==> src/rtl/ula_flags_stage_if.sv <==
`default_nettype none
// ============================================================================
// Module   : ula_flags_stage_if
// Brief    : Handshake, result, flag, condition-query and overflow bundle of
//            the ALU flags stage.
// Revision : 1.0
// ============================================================================
interface ula_flags_stage_if #(
    parameter int WIDTH = 3
);
    logic             in_valid;
    logic             in_ready;
    logic [WIDTH-1:0] res_in;
    logic             z_in;
    logic             c_in;
    logic             s_in;
    logic             o_in;
    logic [3:0]       upd_mask;
    logic [WIDTH-1:0] res_q;
    logic             out_valid;
    logic             out_ready;
    logic [3:0]       flags_q;
    logic [3:0]       cond;
    logic             cond_valid;
    logic             taken;
    logic             taken_valid;
    logic             sticky_clr;
    logic             ovf_sticky;
    logic [3:0]       ovf_count;

    modport master (
        output in_valid, res_in, z_in, c_in, s_in, o_in, upd_mask,
        output out_ready, cond, cond_valid, sticky_clr,
        input  in_ready, res_q, out_valid, flags_q, taken, taken_valid,
        input  ovf_sticky, ovf_count
    );

    modport slave (
        input  in_valid, res_in, z_in, c_in, s_in, o_in, upd_mask,
        input  out_ready, cond, cond_valid, sticky_clr,
        output in_ready, res_q, out_valid, flags_q, taken, taken_valid,
        output ovf_sticky, ovf_count
    );
endinterface
`default_nettype wire

==> src/rtl/ula_flags_stage.sv <==
`default_nettype none
// ============================================================================
// Module   : ula_flags_stage
// Brief    : One-entry ALU result buffer with masked flag register, condition
//            evaluation and sticky/saturating overflow tracking.
// Revision : 1.0
// ============================================================================
module ula_flags_stage #(
    parameter int WIDTH = 3
) (
    input  wire logic        clk,
    input  wire logic        rst_n,
    ula_flags_stage_if.slave bus
);
    typedef enum logic [0:0] {
        ST_EMPTY = 1'b0,
        ST_FULL  = 1'b1
    } state_t;

    localparam logic [3:0] c_cnt_max = 4'hF;

    state_t           r_state;
    state_t           w_state_next;
    logic [WIDTH-1:0] r_res;
    logic [3:0]       r_flags;
    logic [3:0]       w_flags_in;
    logic [3:0]       w_flags_next;
    logic             r_taken;
    logic             r_taken_valid;
    logic             w_cond_true;
    logic             r_ovf_sticky;
    logic [3:0]       r_ovf_count;
    logic [3:0]       w_ovf_inc;
    logic             w_ready;
    logic             w_capture;
    logic             w_ovf_event;
    logic             w_z, w_c, w_s, w_o;

    assign w_ready     = rst_n && ((r_state == ST_EMPTY) || bus.out_ready);
    assign w_capture   = bus.in_valid && w_ready;
    assign w_ovf_event = w_capture && bus.o_in && bus.upd_mask[3];

    assign w_flags_in   = {bus.o_in, bus.s_in, bus.c_in, bus.z_in};
    assign w_flags_next = w_capture ? ((w_flags_in & bus.upd_mask) | (r_flags & ~bus.upd_mask))
                                    : r_flags;
    assign w_ovf_inc    = (r_ovf_count == c_cnt_max) ? c_cnt_max : r_ovf_count + 4'd1;

    // Condition sees this cycle's capture so a query right behind an ALU op is exact.
    assign {w_o, w_s, w_c, w_z} = w_flags_next;

    always_comb begin
        w_cond_true = 1'b0;
        case (bus.cond)
            4'd0:    w_cond_true = 1'b1;
            4'd1:    w_cond_true = w_z;
            4'd2:    w_cond_true = !w_z;
            4'd3:    w_cond_true = w_c;
            4'd4:    w_cond_true = !w_c;
            4'd5:    w_cond_true = w_s;
            4'd6:    w_cond_true = !w_s;
            4'd7:    w_cond_true = w_o;
            4'd8:    w_cond_true = !w_o;
            4'd9:    w_cond_true = w_s ^ w_o;
            4'd10:   w_cond_true = !(w_s ^ w_o);
            4'd11:   w_cond_true = w_z || (w_s ^ w_o);
            4'd12:   w_cond_true = !w_z && !(w_s ^ w_o);
            4'd13:   w_cond_true = w_c && !w_z;
            4'd14:   w_cond_true = !w_c || w_z;
            default: w_cond_true = 1'b0;
        endcase
    end

    always_comb begin
        w_state_next = r_state;
        case (r_state)
            ST_EMPTY: if (w_capture) w_state_next = ST_FULL;
            ST_FULL:  if (bus.out_ready && !w_capture) w_state_next = ST_EMPTY;
            default:  w_state_next = ST_EMPTY;
        endcase
    end

    always_ff @(posedge clk) begin
        if (!rst_n) begin
            r_state       <= ST_EMPTY;
            r_res         <= '0;
            r_flags       <= 4'b0000;
            r_taken       <= 1'b0;
            r_taken_valid <= 1'b0;
            r_ovf_sticky  <= 1'b0;
            r_ovf_count   <= 4'd0;
        end else begin
            r_state       <= w_state_next;
            r_flags       <= w_flags_next;
            r_taken_valid <= bus.cond_valid;
            r_taken       <= bus.cond_valid && w_cond_true;
            if (w_capture) begin
                r_res <= bus.res_in;
            end
            // A clear coinciding with an overflow restarts the tally at that overflow.
            if (bus.sticky_clr) begin
                r_ovf_sticky <= w_ovf_event;
                r_ovf_count  <= w_ovf_event ? 4'd1 : 4'd0;
            end else if (w_ovf_event) begin
                r_ovf_sticky <= 1'b1;
                r_ovf_count  <= w_ovf_inc;
            end
        end
    end

    assign bus.in_ready    = w_ready;
    assign bus.res_q       = r_res;
    assign bus.out_valid   = (r_state == ST_FULL);
    assign bus.flags_q     = r_flags;
    assign bus.taken       = r_taken;
    assign bus.taken_valid = r_taken_valid;
    assign bus.ovf_sticky  = r_ovf_sticky;
    assign bus.ovf_count   = r_ovf_count;
endmodule
`default_nettype wire

==> src/flat_wrapper.sv <==
// flat-port wrapper written by rule: the top's interface ports become plain ports
module ula_flags_stage_flat 
#(
    parameter int WIDTH = 3
)
  (clk, rst_n, bus_in_valid, bus_res_in, bus_z_in, bus_c_in, bus_s_in, bus_o_in, bus_upd_mask, bus_out_ready, bus_cond, bus_cond_valid, bus_sticky_clr, bus_in_ready, bus_res_q, bus_out_valid, bus_flags_q, bus_taken, bus_taken_valid, bus_ovf_sticky, bus_ovf_count);
  ula_flags_stage_if #(.WIDTH(WIDTH)) bus_i ();
  input  wire logic clk;
  input  wire logic rst_n;
  input wire logic [$bits(bus_i.in_valid)-1:0] bus_in_valid;
  input wire logic [$bits(bus_i.res_in)-1:0] bus_res_in;
  input wire logic [$bits(bus_i.z_in)-1:0] bus_z_in;
  input wire logic [$bits(bus_i.c_in)-1:0] bus_c_in;
  input wire logic [$bits(bus_i.s_in)-1:0] bus_s_in;
  input wire logic [$bits(bus_i.o_in)-1:0] bus_o_in;
  input wire logic [$bits(bus_i.upd_mask)-1:0] bus_upd_mask;
  input wire logic [$bits(bus_i.out_ready)-1:0] bus_out_ready;
  input wire logic [$bits(bus_i.cond)-1:0] bus_cond;
  input wire logic [$bits(bus_i.cond_valid)-1:0] bus_cond_valid;
  input wire logic [$bits(bus_i.sticky_clr)-1:0] bus_sticky_clr;
  output wire logic [$bits(bus_i.in_ready)-1:0] bus_in_ready;
  output wire logic [$bits(bus_i.res_q)-1:0] bus_res_q;
  output wire logic [$bits(bus_i.out_valid)-1:0] bus_out_valid;
  output wire logic [$bits(bus_i.flags_q)-1:0] bus_flags_q;
  output wire logic [$bits(bus_i.taken)-1:0] bus_taken;
  output wire logic [$bits(bus_i.taken_valid)-1:0] bus_taken_valid;
  output wire logic [$bits(bus_i.ovf_sticky)-1:0] bus_ovf_sticky;
  output wire logic [$bits(bus_i.ovf_count)-1:0] bus_ovf_count;
  assign bus_i.in_valid = bus_in_valid;
  assign bus_i.res_in = bus_res_in;
  assign bus_i.z_in = bus_z_in;
  assign bus_i.c_in = bus_c_in;
  assign bus_i.s_in = bus_s_in;
  assign bus_i.o_in = bus_o_in;
  assign bus_i.upd_mask = bus_upd_mask;
  assign bus_i.out_ready = bus_out_ready;
  assign bus_i.cond = bus_cond;
  assign bus_i.cond_valid = bus_cond_valid;
  assign bus_i.sticky_clr = bus_sticky_clr;
  assign bus_in_ready = bus_i.in_ready;
  assign bus_res_q = bus_i.res_q;
  assign bus_out_valid = bus_i.out_valid;
  assign bus_flags_q = bus_i.flags_q;
  assign bus_taken = bus_i.taken;
  assign bus_taken_valid = bus_i.taken_valid;
  assign bus_ovf_sticky = bus_i.ovf_sticky;
  assign bus_ovf_count = bus_i.ovf_count;
  ula_flags_stage #(.WIDTH(WIDTH)) u_core (.clk(clk), .rst_n(rst_n), .bus(bus_i));
endmodule
==> config.mk <==
export PLATFORM = asap7
export DESIGN_NAME = ula_flags_stage_flat
export DESIGN_NICKNAME = d
export VERILOG_FILES = /design/src/rtl/ula_flags_stage_if.sv /design/src/rtl/ula_flags_stage.sv /design/src/flat_wrapper.sv
export SDC_FILE = /design/constraint.sdc
export NUM_CORES = 1
export LEC_CHECK = 0
export BUFFER_PORTS_ARGS = -buffer_cell BUFx2_ASAP7_75t_R
export CAP_MARGIN = 20
export CORE_ASPECT_RATIO = 2
export CORE_UTILIZATION = 29
export CORNER = TC
export DETAILED_ROUTE_END_ITERATION = 10
export PLACE_DENSITY_LB_ADDON = 0.2
export SYNTH_ARGS = -nofsm -noshare
export SYNTH_HDL_FRONTEND = slang
export SYNTH_SLANG_ARGS = --single-unit
==> constraint.sdc <==
# times in ps, capacitances in fF
create_clock -name clk -period 270 [get_ports clk]
set_clock_uncertainty 20 [all_clocks]
set_input_delay 27 -clock clk [delete_from_list [all_inputs] [get_ports clk]]
set_output_delay 27 -clock clk [all_outputs]
set_load 0.5 [all_outputs]
==> metrics.yaml <==
synth-seq-area-share_pct: 29.3
fill_cells: 307
wl_um: 361
maxCapViolations: 0
ir_drop_uv: 2770
grt_max_degree: 15
drv_slew: 0
synth_area_um2: 14.9
fp.dieH_um: 12.2
grt_setup_unrepaired: "true"
r2r_slack_ps: -23
clockBufferDepth: 2
drt_iter0_markers: 24
finalHoldViolations: 0
criticalPathCategory: "register to register"
die_area_um2: 86.0
num_io_pins: 37
place_hpwl_um: 297
relSlewSlack_pct: 79.8
rows: 37
grt_overflow: 0
min_period_over_period_pct: 109
root_buffer: "BUFx2"
multiInputGateArea_um2: 9.42
clk_latency_ps: 44
place_worst_setup_slack_ps: -35.7
start_util_pct: 29.8
cp_max_fo: 7
cp-end-kind: "register"
ys_ff_latch: 15
holdPathEnd: "u_core.bus.ovf_count[0]$_SDFFE_PN0P_"
leakage_nw: 19.7
place_congestion: 0.492
outcome: "finished, violations left"
grt_pass1_vias: 1449
htreeDepth: 1
final-setup-viol-count: 3
rr_endpoint: "u_core.bus.taken$_SDFF_PN0_"
powerDensity_nw_per_um2: 6740
whs_path_depth: 3
synth_nets: 145
cts_inserted_buffers: 3
fp.dieW_um: 7.08
reg2reg_depth: 7
synth_area_per_cell_um2: 0.121
layout_setup_ws_ps: -23.0
syn_to_final_growth_pct: 50.2
syn_inst: 124
via_per_inst: 5.06
stdcell_area_um2: 22.4
placed_area_um2: 20.8
cp.arrival_ps: 308
required_ps: 285
timing.rr.start: "u_core.bus.out_valid$_SDFF_PN0_"
cts_tree: "built"
tightest_slew_ps: 64.7
final_util_pct: 44.7
grt_usage_pct: 5.36
ant_nets: 0
nets: 212
core_area_um2: 50.2
drive_gt1_share_pct: 49.5
yosys_warnings: 1
route.detailed.drc: 0
diodes: 0
yosysUniqueCellTypes: 28
violations: "setup timing"
dr.pass1.iters: 2
io_buffers: 36
final-seq-area_um2: 4.37
wl_per_cell_um: 1.37
min_period_ps: 293
hp-class: "input port to register"
min_from: "bus_o_in"
cts_sinks: 15
grt_pass1_wl_um: 595
startpoint_type: "register"
clk_pin_slew_worst_paths_ps: 28
vias: 1337
fmax_mhz: 3410
## layout make-up
class	instances	share of cell area, %
Clock buffer	4	1.30
Sequential cell	15	19.5
Inverter	23	4.48
Multi-Input combinational cell	83	42.0
Tap cell	74	9.62
Timing Repair Buffer	65	23.1
## placed cells by master (no fill, tap or decap), types with 2 or more instances in the layout
cell type / synthesis / final
AND2x2: 10 / 10
NAND3x2: 2 / 2
AND3x1: 10 / 10
DFFHQNx1: 15 / 15
AND4x1: 3 / 3
AOI21x1: 5 / 5
BUFx2: 2 / 50
OR4x1: 2 / 2
AOI211x1: 2 / 2
NAND3x1: 3 / 3
NOR2x1: 4 / 4
NAND2x2: 1 / 3
OAI21x1: 2 / 2
BUFx3: 0 / 16
AO221x1: 2 / 2
NAND2x1: 8 / 6
OA211x2: 2 / 3
AND5x1: 3 / 2
BUFx6f: 1 / 3
OA21x2: 3 / 3
AO21x1: 9 / 9
OR3x1: 5 / 5
INVx1: 23 / 23
AO32x1: 2 / 2
## cells by family after synthesis
family / synth area share [%]
AOI/OAI and AO/OA: 23.7
DFF: 29.3
and+or+nand+nor: 35.5
xor gates and xnor gates: 1.07
buffers and inverters: 10.4
## where the power goes
part / total (mW) / switching [mW] / internal, mW / leakage, nW
Sequential: 0.0698 / 0.00129 / 0.0685 / 3.34
Clock: 0.0368 / 0.0217 / 0.0151 / 0.273
Combinational: 0.0447 / 0.0213 / 0.0233 / 16.1
Total: 0.151 / 0.0443 / 0.107 / 19.7
## worst max-delay path by stage
stage | depth (start not counted) | start | slack (ps) | end
floorplan | 7 | u_core.bus.out_valid$_SDFF_PN0_ | -27 | u_core.bus.taken$_SDFF_PN0_
detailed placement | 7 | u_core.bus.out_valid$_SDFF_PN0_ | -36 | u_core.bus.taken$_SDFF_PN0_
global placement | 7 | u_core.bus.out_valid$_SDFF_PN0_ | -30 | u_core.bus.taken$_SDFF_PN0_
global route | 6 | u_core.bus.out_valid$_SDFF_PN0_ | -28 | u_core.bus.taken$_SDFF_PN0_
finish | 7 | u_core.bus.out_valid$_SDFF_PN0_ | -23 | u_core.bus.taken$_SDFF_PN0_
CTS | 7 | u_core.bus.out_valid$_SDFF_PN0_ | -25 | u_core.bus.taken$_SDFF_PN0_
## per-layer routing
| metal | routed length, um | global-route usage [%] |
|---|---|---|
| M3 | 208 | 12.7 |
| M2 | 111 | 8.70 |
| M5 | 27 | 3.20 |
| M6 | 0 | 0 |
| M7 | 0 | 0 |
| M4 | 14 | 0.973 |
## registers in the layout (all words and copies together), names as in the netlist
register	cells
u_core.bus.ovf_sticky	1
u_core.bus.out_valid	1
u_core.bus.taken	1
u_core.bus.flags_q	4
u_core.bus.taken_valid	1
u_core.bus.ovf_count	4
u_core.bus.res_q	3
## synthesized netlist by cell type (all sizes together)
master	instances	area, um^2
XNOR2	1	0.160
NAND3	5	1.06
OAI21	2	0.233
DFFHQN	15	4.37
AO221	2	0.292
BUF	4	0.554
NOR2	4	0.350
AOI211	2	0.350
OA31	1	0.219
AND3	10	0.875
OR4	2	0.204
AND4	3	0.306
AOI21	5	0.583
INV	23	1.01
OR3	5	0.437
AOI221	1	0.204
NAND2	9	0.846
AND2	10	0.875
AND5	3	0.350
AO32	2	0.233
AO21	10	0.889
OA21	3	0.306
OA211	2	0.233
## metrics by stage
step | total power [mW] | setup TNS [ps] | hold slack, ps | std cells
after floorplan | 0.0964 | -26.7 | 14.1 | 124
after global placement | 0.113 | -66.7 | 31.8 | 247
after detailed placement | 0.113 | -78.0 | 32.5 | 247
after CTS | 0.151 | -27.3 | 2.32 | 264
after global routing | 0.156 | -63.3 | 1.85 | 264
final | 0.151 | -40.8 | 2.90 | 264
## worst max-delay path, stage by stage (launching register included)
cell	delay, ps
DFFHQNx1	62
OA211x2	54
BUFx6f	29
AND5x2	23
AOI21x1	14
AO32x1	27
AO221x1	27
OA31x2	29
## timing repair
action,in CTS,in global routing
resized for setup,1,5
cloned,1,0
setup buffers,2,0
pin swaps,2,9
endpoints found under the hold margin,7,0
hold buffers,10,0
setup endpoints to repair,4,3
(Power assumes the default switching activity.)
